`src/rtl/cselsub_pkg.sv`:
```
// Shared definitions for the carry-select subtractor pipeline.
// Saturating output is enabled at build time with CSELSUB_SAT_EN.
package cselsub_pkg;

  localparam int SLICE_DEF = 16;

  // Result of one slice subtraction: borrow-out plus the slice difference.
  typedef struct packed {
    logic                 bout;
    logic [SLICE_DEF-1:0] d;
  } slice_res_t;

  localparam logic [2*SLICE_DEF-1:0] SAT_POS = {1'b0, {(2*SLICE_DEF-1){1'b1}}};
  localparam logic [2*SLICE_DEF-1:0] SAT_NEG = {1'b1, {(2*SLICE_DEF-1){1'b0}}};

endpackage

```
`src/rtl/sub_slice.sv`:
```
// SLICE-bit unsigned subtractor with borrow-in and borrow-out.
// The borrow-out is the top bit of the (SLICE+1)-bit difference.
module sub_slice #(
  parameter int SLICE = 16
) (
  input  logic [SLICE-1:0] a,
  input  logic [SLICE-1:0] b,
  input  logic             bin,
  output logic [SLICE-1:0] d,
  output logic             bout
);

  logic [SLICE:0] w_res;

  assign w_res = {1'b0, a} - {1'b0, b} - {{SLICE{1'b0}}, bin};
  assign d     = w_res[SLICE-1:0];
  assign bout  = w_res[SLICE];

endmodule

```
`src/rtl/cselsub_pipe.sv`:
```
// Two-stage carry-select subtractor (diff = a - b) behind valid/ready handshakes.
// Define CSELSUB_SAT_EN to saturate diff on signed overflow.
module cselsub_pipe
  import cselsub_pkg::*;
#(
  parameter int SLICE = SLICE_DEF
) (
  input  logic               clk,
  input  logic               resetn,
  input  logic               in_valid,
  output logic               in_ready,
  input  logic [2*SLICE-1:0] a,
  input  logic [2*SLICE-1:0] b,
  output logic               out_valid,
  input  logic               out_ready,
  output logic [2*SLICE-1:0] diff,
  output logic               borrow,
  output logic               overflow
);

  localparam int WIDTH = 2 * SLICE;

  logic               w_lo_b;
  logic [SLICE-1:0]   w_lo_d;
  logic [1:0]         w_hi_b;
  logic [1:0][SLICE-1:0] w_hi_d;

  logic               r_s1_valid;
  logic [SLICE-1:0]   r_lo;
  logic               r_bl;
  logic [SLICE-1:0]   r_hi0;
  logic [SLICE-1:0]   r_hi1;
  logic               r_bh0;
  logic               r_bh1;
  logic               r_sa;
  logic               r_sb;

  logic               r_out_valid;
  logic [WIDTH-1:0]   r_diff;
  logic               r_borrow;
  logic               r_overflow;

  logic               w_s2_adv;
  logic               w_accept;
  logic [SLICE-1:0]   w_sel_hi;
  logic               w_sel_b;
  logic               w_ovf;
  logic [WIDTH-1:0]   w_wrap;
  logic [WIDTH-1:0]   w_diff_next;

  sub_slice #(.SLICE(SLICE)) u_lo (
    .a    (a[SLICE-1:0]),
    .b    (b[SLICE-1:0]),
    .bin  (1'b0),
    .d    (w_lo_d),
    .bout (w_lo_b)
  );

  // Index 0 assumes no borrow from the low slice, index 1 assumes one.
  for (genvar gi = 0; gi < 2; gi++) begin : g_hi
    sub_slice #(.SLICE(SLICE)) u_hi (
      .a    (a[WIDTH-1:SLICE]),
      .b    (b[WIDTH-1:SLICE]),
      .bin  (gi == 1),
      .d    (w_hi_d[gi]),
      .bout (w_hi_b[gi])
    );
  end

  assign w_s2_adv = !r_out_valid || out_ready;
  assign in_ready = !r_s1_valid || w_s2_adv;
  assign w_accept = in_valid && in_ready;

  always_ff @(posedge clk or negedge resetn) begin
    if (!resetn) begin
      r_s1_valid <= 1'b0;
      r_lo       <= '0;
      r_bl       <= 1'b0;
      r_hi0      <= '0;
      r_hi1      <= '0;
      r_bh0      <= 1'b0;
      r_bh1      <= 1'b0;
      r_sa       <= 1'b0;
      r_sb       <= 1'b0;
    end else if (w_accept) begin
      r_s1_valid <= 1'b1;
      r_lo       <= w_lo_d;
      r_bl       <= w_lo_b;
      r_hi0      <= w_hi_d[0];
      r_hi1      <= w_hi_d[1];
      r_bh0      <= w_hi_b[0];
      r_bh1      <= w_hi_b[1];
      r_sa       <= a[WIDTH-1];
      r_sb       <= b[WIDTH-1];
    end else if (w_s2_adv) begin
      r_s1_valid <= 1'b0;
    end
  end

  assign w_sel_hi = r_bl ? r_hi1 : r_hi0;
  assign w_sel_b  = r_bl ? r_bh1 : r_bh0;
  assign w_wrap   = {w_sel_hi, r_lo};
  assign w_ovf    = (r_sa != r_sb) && (w_sel_hi[SLICE-1] != r_sa);

`ifdef CSELSUB_SAT_EN
  // A negative minuend can only overflow downward, a non-negative one upward.
  assign w_diff_next = !w_ovf ? w_wrap
                     : (r_sa ? {1'b1, {(WIDTH-1){1'b0}}} : {1'b0, {(WIDTH-1){1'b1}}});
`else
  assign w_diff_next = w_wrap;
`endif

  always_ff @(posedge clk or negedge resetn) begin
    if (!resetn) begin
      r_out_valid <= 1'b0;
      r_diff      <= '0;
      r_borrow    <= 1'b0;
      r_overflow  <= 1'b0;
    end else if (w_s2_adv) begin
      r_out_valid <= r_s1_valid;
      if (r_s1_valid) begin
        r_diff     <= w_diff_next;
        r_borrow   <= w_sel_b;
        r_overflow <= w_ovf;
      end
    end
  end

  assign out_valid = r_out_valid;
  assign diff      = r_diff;
  assign borrow    = r_borrow;
  assign overflow  = r_overflow;

endmodule

```
`config.mk`:
```
export PLATFORM = asap7
export DESIGN_NAME = cselsub_pipe
export DESIGN_NICKNAME = d
export VERILOG_FILES = /design/src/rtl/cselsub_pkg.sv /design/src/rtl/sub_slice.sv /design/src/rtl/cselsub_pipe.sv
export SDC_FILE = /design/constraint.sdc
export NUM_CORES = 1
export LEC_CHECK = 0
export BUFFER_PORTS_ARGS = -buffer_cell BUFx2_ASAP7_75t_R
export CORE_MARGIN = 0.75
export CORE_UTILIZATION = 65
export CORNER = WC
export DETAILED_ROUTE_END_ITERATION = 8
export PLACE_DENSITY = 0.92
export SETUP_SLACK_MARGIN = 10.0
export SYNTH_ARGS = -nofsm -noshare
export SYNTH_HDL_FRONTEND = slang
export SYNTH_HIERARCHICAL = 1
export SYNTH_MINIMUM_KEEP_SIZE = 0
export SYNTH_SLANG_ARGS = --single-unit
export TNS_END_PERCENT = 50
```
`constraint.sdc`:
```
# times in ps, capacitances in fF
create_clock -name clk -period 1372 [get_ports clk]
set_input_delay 274.4 -clock clk [delete_from_list [all_inputs] [get_ports clk]]
set_output_delay 274.4 -clock clk [all_outputs]
set_load 2 [all_outputs]
```
# Yosys cells after proc, flatten, opt, wreduce, memory -nomap -nowiden
# Index checks and enable logic that the tools add are counted.
totals:
  register_bits: 89
  input_bits: 68
  output_inout_bits: 36
  word_cells: 30
op_classes:
  addsub: 3
  eq_ne: 2
  n_mux: 4
  n_reduce_logical: 8
ops:
  columns: ["operator", "n"]
  rows:
  - ["16-bit by 16-bit subtractor with 17-bit output", 2]
  - ["17-bit by 1-bit subtractor with 17-bit output, second input constant", 1]
  - ["16-bit 2-to-1 mux", 1]
  - ["1-bit 2-to-1 mux", 3]
  - ["1-bit logical AND", 2]
  - ["1-bit zero test", 2]
  - ["1-bit logical OR", 2]
  - ["1-bit != test", 2]
  - ["2-bit AND reduction", 1]
  - ["2-bit nonzero test", 1]

# Depth between registers and ports, before layout
# Gate-level depths: netlist (run 1).
logic_depth:
  depth_word: 5
  depth_mapped: 12
  ltp_nobuf: 12

# Cells and area by module
# The synthesis (run 1) kept the hierarchy.
by_module_without_submodules:
  columns: ["module", "instances", "cells_each", "area_each_um2", "seq_area_each_um2"]
  rows:
  - ["sub_slice", 3, 199, 20.937, 0.000]
  - ["cselsub_pipe", 1, 369, 57.664, 33.738]

# Least setup slack after synthesis (run 1)
# OpenSTA, ideal clock, no wires.
synth_path:
  kind: "in2reg"
  start: "in a[16]"
  end: "reg r_hi0[11]"
  setup_ps: 33.8
  arrival_time_ps: 704.2
  t_required_ps: 1338.2
  setup_slack_ps: 634.0
  cell_stages: 12
  path_buffers: 0
  cell_sequence: "INVx1 -> FAx1 -> INVx1 -> FAx1 -> INVx1 -> MAJx2 -> MAJx2 -> AND2x2 -> OA31x2 -> OA21x2 -> XNOR2x2 -> AO21x2"
synth_lines:
  columns: ["item", "line", "text"]
  rows:
  - ["start: declaration", "cselsub_pipe.sv:12", "input logic [2*SLICE-1:0] a,"]
  - ["end signal: assignment", "cselsub_pipe.sv:89", "r_hi0 <= w_hi_d[0];"]
  - ["end: declaration", "cselsub_pipe.sv:31", "logic [SLICE-1:0] r_hi0;"]

# Worst setup path after layout (run 1)
layout_path:
  start: "in a[0]"
  end: "reg r_lo[11]"
layout_between:
  elab_chain_cells: 1
layout_lines:
  columns: ["item", "line", "text"]
  rows:
  - ["16-bit by 16-bit subtractor with 17-bit output", "sub_slice.sv:15", "assign w_res = {1'b0, a} - {1'b0, b} - {{SLICE{1'b0}}, bin};"]
  - ["named net w_lo_d[11]", "cselsub_pipe.sv:24", "logic [SLICE-1:0] w_lo_d;"]
  - ["end signal: assignment", "cselsub_pipe.sv:87", "r_lo <= w_lo_d;"]
  - ["end: declaration", "cselsub_pipe.sv:29", "logic [SLICE-1:0] r_lo;"]
# The timed path passes the listed nets, and every way through them passes these cells.
# A chain may end at the register's enable or synchronous reset.

==> qor.yml, run 1 <==
run_status:
  run_status: "completed"
sta:
  timing.final.crit_period_ps: 693.8
  final_setup_skew_ps: 6.901
  grt_setup_unrepaired: "no"
  layout_worst_path_cycle_share_pct: 50.57
  timing_worst_slew_pin_value_ps: 252.7
  final_sum_of_negative_setup_slack_ps: 0
  clock.fmax_mhz: 1441
  final_max_slew_viol_count: 0
  hold_viol: 0
  relSlewSlack_pct: 21.03
  final-setup-viol-count: 0
pwr:
  finalPower_uw: 243.8
  power_density_mw_per_mm2: 1817
  total_leakage_power_uw: 1.218
  worst_ir_drop_vdd_uv: 702.2
worst_hold_path:
  worstHoldPathType: "reg2reg"
  hold_depth: 1
yosys:
  ys.warnings.count: 35
  post_synth_instance_area_um2: 120.5
  yosys_cell_types: 37
  synth_compound_area_share_pct: 23.87
  synthesis.area_per_instance_um2: 0.1247
  synth-adder-area-share_pct: 2.324
  post_synth_inst_count: 966
  post_synth_xor_area_fraction_pct: 16.92
  ys_async_sr_fraction_pct: 100.0
  postSynth.topFlopCell: "DFFASRHQNx1_ASAP7_75t_R"
  flip_flop_and_latch_count_after_synthesis: 89
  synthSimpleGateAreaFrac_pct: 20.84
  main_combinational_cell_family_by_area_after_synthesis: "compound AO/OA/AOI/OAI gates"
  synth-seq-area-share_pct: 28.00
global_route:
  grt_overflow_total: 0
  gr-usage-all-layers_pct: 10.99
  first_global_vias: 7804
  grt_start_max_net_pins: 71
  global_route_wire_length_before_repair_mm: 3.385
floorplan:
  row_count: 50
  die-height_um: 15.11
  num_io_pins: 104
  core_area_um2: 183.7
  die-area_um2: 228.4
  die_w_um: 15.11
  start_util_pct: 65.58
detailed_routing:
  routed_wire_length_per_instance_um: 1.631
  via_per_inst: 6.786
  drtAntennaViolNets: 0
  post-route-drc-count: 0
  vias: 8482
  wirelength_mm: 2.039
  drtIter0Drc: 244
  first_pass_iters: 4
cells_and_area:
  final_area_um2: 134.2
  multiInputGateArea_um2: 77.04
  num_antenna_cells: 0
  sequential_cell_area_um2: 33.74
  design.final.nets: 1219
  ratio_of_cells_with_drive_above_1_in_the_final_layout_pct: 38.26
  n_fill_cell: 954
  layout_area_overhead_pct: 11.39
worst_setup_path:
  cpMaxStageDelayCell: "MAJx2_ASAP7_75t_R"
  setup.worst_path.start_class: "input port"
  critPathRequiredTime_ps: 1433
  worstPathBufferInverterCount: 4
  reg2reg_depth: 5
  cp_max_fo: 4
  arrival_time_at_the_worst_endpoint_ps: 755
  crit_family: "adder cells"
  critPathMostFrequentCell: "INVx1_ASAP7_75t_R"
  slowest_delay_ps: 58
  critPathCaptureType: "flop"
  setup.worst_path.class: "in2reg"
  worstPathCellList: "BUFx2 > INVx1 > FAx1 > INVx1 > FAx1 > INVx1 > MAJx2 > MAJx2 > AND2x2 > OA31x2 > OA21x2 > XNOR2x2 > AO21x2"
  timing.critical_path.depth: 13
clock_tree:
  insertion_delay_ps: 93
  clk_root_buffer_cell: "BUFx4_ASAP7_75t_R"
  cts_buffers: 9
  cts_repair_resize_count: 0
  postCtsSetupBuffers: 0
  cts_sinks: 89
  ctsHtreeMaxLevel: 3
  clkSlewWorstSetupHoldPaths_ps: 39
  cts.hold.buffers_added: 0
  clock_tree_from_tritoncts: "built"
  cts-root-to-sink-buffers: 2
placement:
  routabilityCongestion: 0.5833
  placed_cell_area_um2: 132.4
  numPortBuffers: 103
  detailed_place_hpwl_mm: 1.681
job:
  cap_viol_max_count: 0
synth_stat cells (4+ instances only):
cell type,number,area (um2)
XNOR2x1_ASAP7_75t_R,12,2.100
AND5x1_ASAP7_75t_R,9,1.050
INVx1_ASAP7_75t_R,156,6.823
OR2x2_ASAP7_75t_R,13,1.137
NOR2x1_ASAP7_75t_R,61,5.336
NOR3x1_ASAP7_75t_R,4,0.6415
OR3x1_ASAP7_75t_R,25,2.187
AO21x2_ASAP7_75t_R,37,3.776
AND3x1_ASAP7_75t_R,37,3.237
OA211x2_ASAP7_75t_R,34,3.966
FAx1_ASAP7_75t_R,6,1.225
AND2x2_ASAP7_75t_R,28,2.449
OA31x2_ASAP7_75t_R,4,0.8748
MAJx2_ASAP7_75t_R,12,1.575
XNOR2x2_ASAP7_75t_R,78,12.51
AO21x1_ASAP7_75t_R,84,7.348
OA21x2_ASAP7_75t_R,71,7.246
OR4x1_ASAP7_75t_R,6,0.6124
DFFASRHQNx1_ASAP7_75t_R,89,33.74
AOI21x1_ASAP7_75t_R,12,1.400
AOI22x1_ASAP7_75t_R,9,1.312
BUFx2_ASAP7_75t_R,17,1.239
BUFx6f_ASAP7_75t_R,5,0.7290
BUFx3_ASAP7_75t_R,5,0.4374
NAND3x1_ASAP7_75t_R,6,0.9623
OAI21x1_ASAP7_75t_R,7,0.8165
XOR2x2_ASAP7_75t_R,36,5.774
AO32x1_ASAP7_75t_R,9,1.050
NAND2x1_ASAP7_75t_R,80,6.998
path summary, 6_finish.rpt:
path,slack (ps),endpoint,from
max,678,r_lo[11],a[0]
min,96,out_valid,r_s1_valid
max reg2reg,793,r_lo[11],r_s1_valid
min reg2reg,96,out_valid,r_s1_valid
max in group asynchronous,951,r_hi1[8],resetn
min in group asynchronous,214,diff[14],resetn
flip-flops by register name, summed over array words and instances, names as in the netlist:
register / count
diff: 32
r_hi0: 16
r_hi1: 16
r_lo: 16
borrow: 1
out_valid: 1
overflow: 1
r_bh0: 1
r_bh1: 1
r_bl: 1
r_s1_valid: 1
r_sa: 1
r_sb: 1
through the flow:
stage                     utilization [%]  hold WS, ps  instances  setup slack [ps]
after global placement              72.06        92.22       1234             587.8
after floorplan                         -        89.09       1056             634.0
after CTS                           73.05        94.94       1250             675.7
final                               73.05        96.21       1250             678.2
after detailed placement            72.06        95.25       1234             576.0
after global routing                73.05        100.4       1250             664.9
layer usage:
layer | vias up | global-route usage, % | wire, um
M2 | 4484 | 26.83 | 730
M5 | 0 | 3.046 | 76
M4 | 75 | 1.775 | 234
M3 | 503 | 22.06 | 998
M1 | 3420 | - | -
M7 | - | 0 | 0
M6 | 0 | 0 | 0
layout by cell type (no fill, tap or decap), drive strengths merged, types with 9 or more instances in the layout:
master and count:
AND2 29, AND3 37, AND5 9, AO21 121, AO32 9, AOI21 12
AOI22 9, BUF 120, DFFASRHQN 89, INV 159, MAJ 12, NAND2 80
NOR2 61, OA21 71, OA211 34, OR2 16, OR3 25, TIEHI 90
XNOR2 90, XOR2 36
cell type report:
cell class	count	area share [%]
Clock inverter	3	0.1847
Multi-Input combinational cell	690	57.41
Inverter	156	5.085
Tap cell	100	2.173
Sequential cell	89	25.14
Tie cell	92	2.999
Timing Repair Buffer	107	5.834
Clock buffer	13	1.173
where the power goes:
part	internal (uW)	switching (uW)	total (uW)
combinational	64.0	56.4	121
sequential	75.7	9.56	85.5
clock	17.3	19.6	36.9
total	157	85.5	244
logic make-up after synthesis:
logic type | Yosys count
compound gates | 273
flops | 89
other cells | 2
fa+ha+maj | 18
xor+xnor | 126
buf+inv | 185
simple gates | 273
No activity file was read; power rests on OpenSTA's default activity.
==> run 2, diff against run 1 <==
Settings changed: CORE_UTILIZATION 65 to 60, PLACE_DENSITY 0.92 to 0.86.
Clock period 1372 ps to 660 ps, I/O delays scaled along.
==> run 2 against run 1 <==
  * Via count rose by 1.4%
  * Clock skew shrank 0.64 ps
  * Worst hold slack got worse by 46 ps
  * Die area grew 7.5%
  * Combinational power is 110% higher
  * Count of clock-buffer cells in the layout decreased by 2
  * Utilization decreased by 5.2 points
  * Flip-flop and latch count unchanged
  * Routed wire length rose by 1.7%
  * Total power rose by 110%
  * Final area up 0.41%
  * Critical endpoint unchanged
==> qor.yml, run 2 (synthesis gave the netlist of run 1 again) <==
run_status:
  run_status: "completed"
clock_tree:
  clkSlewWorstSetupHoldPaths_ps: 40
  cts_buffers: 9
  insertion_delay_ps: 94
  ctsHtreeMaxLevel: 3
  cts-root-to-sink-buffers: 2
  clk_root_buffer_cell: "BUFx4_ASAP7_75t_R"
  cts.hold.buffers_added: 0
  postCtsSetupBuffers: 0
  clock_tree_from_tritoncts: "built"
  cts_repair_resize_count: 0
  cts_sinks: 89
worst_hold_path:
  timing.hold.worst_endpoint: "out_valid"
  timing.hold.worst.start: "out_ready"
  hold_depth: 2
  worstHoldPathType: "in2reg"
worst_setup_path:
  worst_r2r_startpoint: "out_valid"
  reg2reg_depth: 5
  arrival_time_at_the_worst_endpoint_ps: 611
  critPathRequiredTime_ps: 723
  rr_endpoint: "r_lo[9]"
  critPathCaptureType: "flop"
  cp_max_fo: 4
  setup.worst_path.class: "in2reg"
  setup.worst_path.start_class: "input port"
  ff2ff_setup_slack_ps: 212
cells_and_area:
  ratio_of_cells_with_drive_above_1_in_the_final_layout_pct: 38.53
  final-instance-count-excl-fill: 1259
  most-common-layout-cells: "INVx1_ASAP7_75t_R, BUFx2_ASAP7_75t_R, TIEHIx1_ASAP7_75t_R"
  layout_area_overhead_pct: 11.85
  final_area_um2: 134.7
  max_ffs_per_register: 32
  design.final.nets: 1224
  num_antenna_cells: 0
  layout_commonest_cell: "INVx1_ASAP7_75t_R"
floorplan:
  start_util_pct: 60.65
  die_w_um: 15.67
  die-height_um: 15.67
  row_count: 52
  num_io_pins: 104
  core_area_um2: 198.6
  die-area_um2: 245.5
global_route:
  grtUsagem4_pct: 1.729
  grt_start_max_net_pins: 63
  use_m3_pct: 20.46
  gr-max-usage-layer: "M2"
  global_route_wire_length_before_repair_mm: 3.432
  gr_m2_demand_resource_pct: 25.83
  first_global_vias: 7757
  gr-usage-all-layers_pct: 10.39
  grt_overflow_total: 0
placement:
  routabilityCongestion: 0.5591
  detailed_place_hpwl_mm: 1.695
  placed_cell_area_um2: 133.1
  numPortBuffers: 103
  placedCellCount: 1243
sta:
  timing_worst_slew_pin_value_ps: 259.1
  clock.fmax_mhz: 1826
  timing.final.crit_period_ps: 547.7
  layout_worst_path_cycle_share_pct: 82.99
  hold_viol: 0
  final_max_slew_viol_count: 0
  final_sum_of_negative_setup_slack_ps: 0
  grt_setup_unrepaired: "no"
  final_setup_skew_ps: 6.265
  relSlewSlack_pct: 19.04
  final-setup-viol-count: 0
  worst_hold_margin_ps: 50.43
detailed_routing:
  post-route-drc-count: 0
  first_pass_iters: 4
  vias: 8601
  via_per_inst: 6.832
  wirelength_mm: 2.073
  drtIter0Drc: 172
  routed_wire_length_per_instance_um: 1.647
  drtAntennaViolNets: 0
pwr:
  finalPower_uw: 501.5
  power_density_mw_per_mm2: 3722
  worst_ir_drop_vdd_uv: 1743
  total_leakage_power_uw: 1.226
job:
  cap_viol_max_count: 0
## run 2: cell types whose count changed in the layout (fill, tap and decap cells not counted)
| cell | delta |
|---|---|
| INVx4_ASAP7_75t_R | +1 |
| BUFx6f_ASAP7_75t_R | +2 |
| BUFx5_ASAP7_75t_R | +1 |
| BUFx10_ASAP7_75t_R | -1 |
| INVx3_ASAP7_75t_R | -1 |
| BUFx2_ASAP7_75t_R | -1 |
| BUFx8_ASAP7_75t_R | -1 |
| INVx5_ASAP7_75t_R | +2 |
| BUFx3_ASAP7_75t_R | +3 |
## run 2: worst max path at each step
| stage | from | to | slack (ps) | depth (start not counted) |
|---|---|---|---|---|
| finish | a[0] | r_lo[11] | 112 | 13 |
| CTS | a[0] | r_lo[11] | 111 | 13 |
| global placement | a[0] | r_lo[11] | 23 | 13 |
| global route | a[16] | r_hi1[15] | 103 | 13 |
| detailed placement | a[0] | r_lo[11] | 10 | 13 |
| floorplan | a[16] | r_hi0[11] | 64 | 12 |
## run 2: cell type report
| cell class | count | area, um2 |
|---|---|---|
| Tap cell | 104 | 3.033 |
| Fill cell | 1081 | 63.89 |
| Tie cell | 92 | 4.024 |
| Clock buffer | 11 | 1.196 |
| Clock inverter | 5 | 0.4666 |
| Inverter | 156 | 6.823 |
| Timing Repair Buffer | 112 | 8.427 |
| Multi-Input combinational cell | 690 | 77.04 |
| Sequential cell | 89 | 33.74 |
## run 2: worst max-delay path, cell delays in order
cell and delay [ps]:
BUFx2_ASAP7_75t_R 20, INVx1_ASAP7_75t_R 16, FAx1_ASAP7_75t_R 36, INVx1_ASAP7_75t_R 27, FAx1_ASAP7_75t_R 47, INVx1_ASAP7_75t_R 27
MAJx2_ASAP7_75t_R 57, MAJx2_ASAP7_75t_R 53, AND2x2_ASAP7_75t_R 35, OA31x2_ASAP7_75t_R 46, OA21x2_ASAP7_75t_R 42, XNOR2x2_ASAP7_75t_R 42
AO21x2_ASAP7_75t_R 28
## run 2: power breakdown
part,total [uW],internal [uW],switching [uW]
sequential,179,157,21.5
combinational,250,134,116
clock,72.3,28.9,43.4
## run 2: metrics by stage
step	setup WS, ps	util (%)
6_report	112.3	67.84
3_5_place_dp	10.46	67.00
4_1_cts	111.4	67.84
5_1_grt	102.8	67.84
2_1_floorplan	64.38	-
3_3_place_gp	22.86	67.00
## run 2: layer usage
metal  vias up  wire length [um]
M4          62               219
M3         503              1005
M6           0                 0
M5           0                75
M1        3431                 -
M2        4605               772
M7           -                 0
==> run 3, diff against run 2 <==
Clock period 660 ps to 560 ps, I/O delays scaled along.
==> run 3 against run 2 <==
  * Clock skew rose by 0.68 ps
  * Sequential power rose by 18%
  * Non-clock buffer count rose by 36
  * Setup slack got worse by 84 ps
==> qor.yml, run 3 (synthesis gave the netlist of run 1 again) <==
cells_and_area:
  design.final.nets: 1260
  num_antenna_cells: 0
  layout_area_overhead_pct: 14.17
  ratio_of_cells_with_drive_above_1_in_the_final_layout_pct: 40.47
  max_ffs_per_register: 32
  layout_commonest_cell: "INVx1_ASAP7_75t_R"
  n_fill_cell: 1109
  final_area_um2: 137.5
  most-common-layout-cells: "INVx1_ASAP7_75t_R, BUFx2_ASAP7_75t_R, TIEHIx1_ASAP7_75t_R"
clock_tree:
  clkSlewWorstSetupHoldPaths_ps: 41
  clk_root_buffer_cell: "BUFx4_ASAP7_75t_R"
  ctsHtreeMaxLevel: 3
  cts-root-to-sink-buffers: 2
  insertion_delay_ps: 94
  clock_tree_from_tritoncts: "built"
  cts_sinks: 89
  cts_buffers: 9
worst_hold_path:
  hold_depth: 2
  timing.hold.worst_endpoint: "out_valid"
  timing.hold.worst.start: "out_ready"
  worstHoldPathType: "in2reg"
worst_setup_path:
  worstPathCellList: "BUFx2 > INVx1 > FAx1 > INVx1 > FAx1 > INVx1 > MAJx2 > MAJx2 > NAND2x1 > AND5x1 > AOI211x1 > XOR2x2 > AO21x1"
  cp_max_fo: 3
  slowest_delay_ps: 63
  critPathCaptureType: "flop"
  setup.worst_path.start_class: "input port"
  arrival_time_at_the_worst_endpoint_ps: 596
  cpMaxStageDelayCell: "AND5x1_ASAP7_75t_R"
  setup.worst_path.class: "in2reg"
  ff2ff_setup_slack_ps: 116
  reg2reg_depth: 5
  rr_endpoint: "r_hi0[6]"
  critPathMostFrequentCell: "INVx1_ASAP7_75t_R"
  critPathRequiredTime_ps: 625
  worst_r2r_startpoint: "out_valid"
global_route:
  grt_start_max_net_pins: 51
  first_global_vias: 8170
  grt_overflow_total: 0
  global_route_wire_length_before_repair_mm: 3.492
  gr-usage-all-layers_pct: 10.61
detailed_routing:
  drtAntennaViolNets: 0
  vias: 8561
  post-route-drc-count: 0
  routed_wire_length_per_instance_um: 1.604
  drtIter0Drc: 212
  first_pass_iters: 4
  wirelength_mm: 2.077
  via_per_inst: 6.611
sta:
  final_max_slew_viol_count: 0
  final_setup_skew_ps: 6.945
  hold_viol: 0
  clock.fmax_mhz: 1881
  layout_worst_path_cycle_share_pct: 94.92
  final_critical_path_setup_slack_ps: 28.46
  timing_worst_slew_pin_value_ps: 184.1
  timing.final.crit_period_ps: 531.5
  final-setup-viol-count: 0
  grt_setup_unrepaired: "no"
  relSlewSlack_pct: 42.48
job:
  cap_viol_max_count: 0
floorplan:
  num_io_pins: 104
  die-area_um2: 245.5
  start_util_pct: 60.65
  core_area_um2: 198.6
  row_count: 52
  die_w_um: 15.67
  die-height_um: 15.67
pwr:
  worst_ir_drop_vdd_uv: 1590
  power_density_mw_per_mm2: 4344
  total_leakage_power_uw: 1.266
placement:
  placed_cell_area_um2: 135.8
  numPortBuffers: 103
  detailed_place_hpwl_mm: 1.717
  routabilityCongestion: 0.5682
  placement.setup.worst_slack_ps: -74.83
run_status:
  run_status: "completed"
==> run 3: cell types whose count changed in the layout (fill, tap and decap cells not counted), sizes merged <==
cell	change
BUF	+36
==> run 3: how the worst max path moves through the flow <==
stage,from,end,slack [ps],cells after the start
final,a[16],r_hi1[15],28,13
after global routing,a[16],r_hi1[15],12,13
after CTS,a[16],r_hi1[15],27,13
after detailed placement,a[16],r_hi1[15],-75,13
after global placement,a[16],r_hi1[15],-61,13
after floorplan,a[16],r_hi1[11],-16,12
==> run 3: metrics by stage <==
| stage | util [%] | instances | hold slack (ps) | TNS [ps] | total power [uW] |
|---|---|---|---|---|---|
| 2_1_floorplan | - | 1056 | 83.75 | -65.52 | 453.3 |
| 3_3_place_gp | 68.38 | 1278 | 91.95 | -1019 | 511.4 |
| 3_5_place_dp | 68.38 | 1278 | 92.38 | -1210 | 516.8 |
| 4_1_cts | 69.21 | 1294 | 25.30 | 0 | 599.0 |
| 5_1_grt | 69.25 | 1295 | 22.26 | 0 | 620.6 |
| 6_report | 69.25 | 1295 | 28.75 | 0 | 597.5 |
==> run 3: critical path: cells and delay by family <==
family          cells  cell delay [ps]
xor+xnor            1               55
compound gates      2               46
simple gates        2               88
buf+inv             4              109
fa+ha+maj           4              185
==> run 3: final cells by class <==
class / instances / area (um2) / share of cell area (%)
Clock buffer: 11 / 1.166 / 0.8480
Tie cell: 92 / 4.024 / 2.926
Tap cell: 104 / 3.033 / 2.205
Inverter: 156 / 6.882 / 5.003
Sequential cell: 89 / 33.74 / 24.53
Clock inverter: 5 / 0.4811 / 0.3498
Multi-Input combinational cell: 690 / 77.04 / 56.01
Timing Repair Buffer: 148 / 11.18 / 8.130
==> run 3: power by group <==
| part | switching (uW) | internal [uW] | total, uW |
|---|---|---|---|
| clock network | 50.9 | 33.1 | 84.0 |
| registers | 25.3 | 185 | 211 |
| logic | 139 | 162 | 303 |
| total | 216 | 381 | 598 |
==> run 3: per-layer routing <==
layer	wire length [um]	track usage, %	up-vias
M1	-	-	3501
M2	772	24.80	4552
M3	1051	22.51	441
M4	182	1.583	67
M5	70	2.659	0
M6	0	0	0
M7	0	0	-
==> run 3: repair_timing <==
action,CTS,global route
hold buffers,0,0
setup buffers,0,1
setup endpoints to repair,0,1
gates resized for setup,0,0
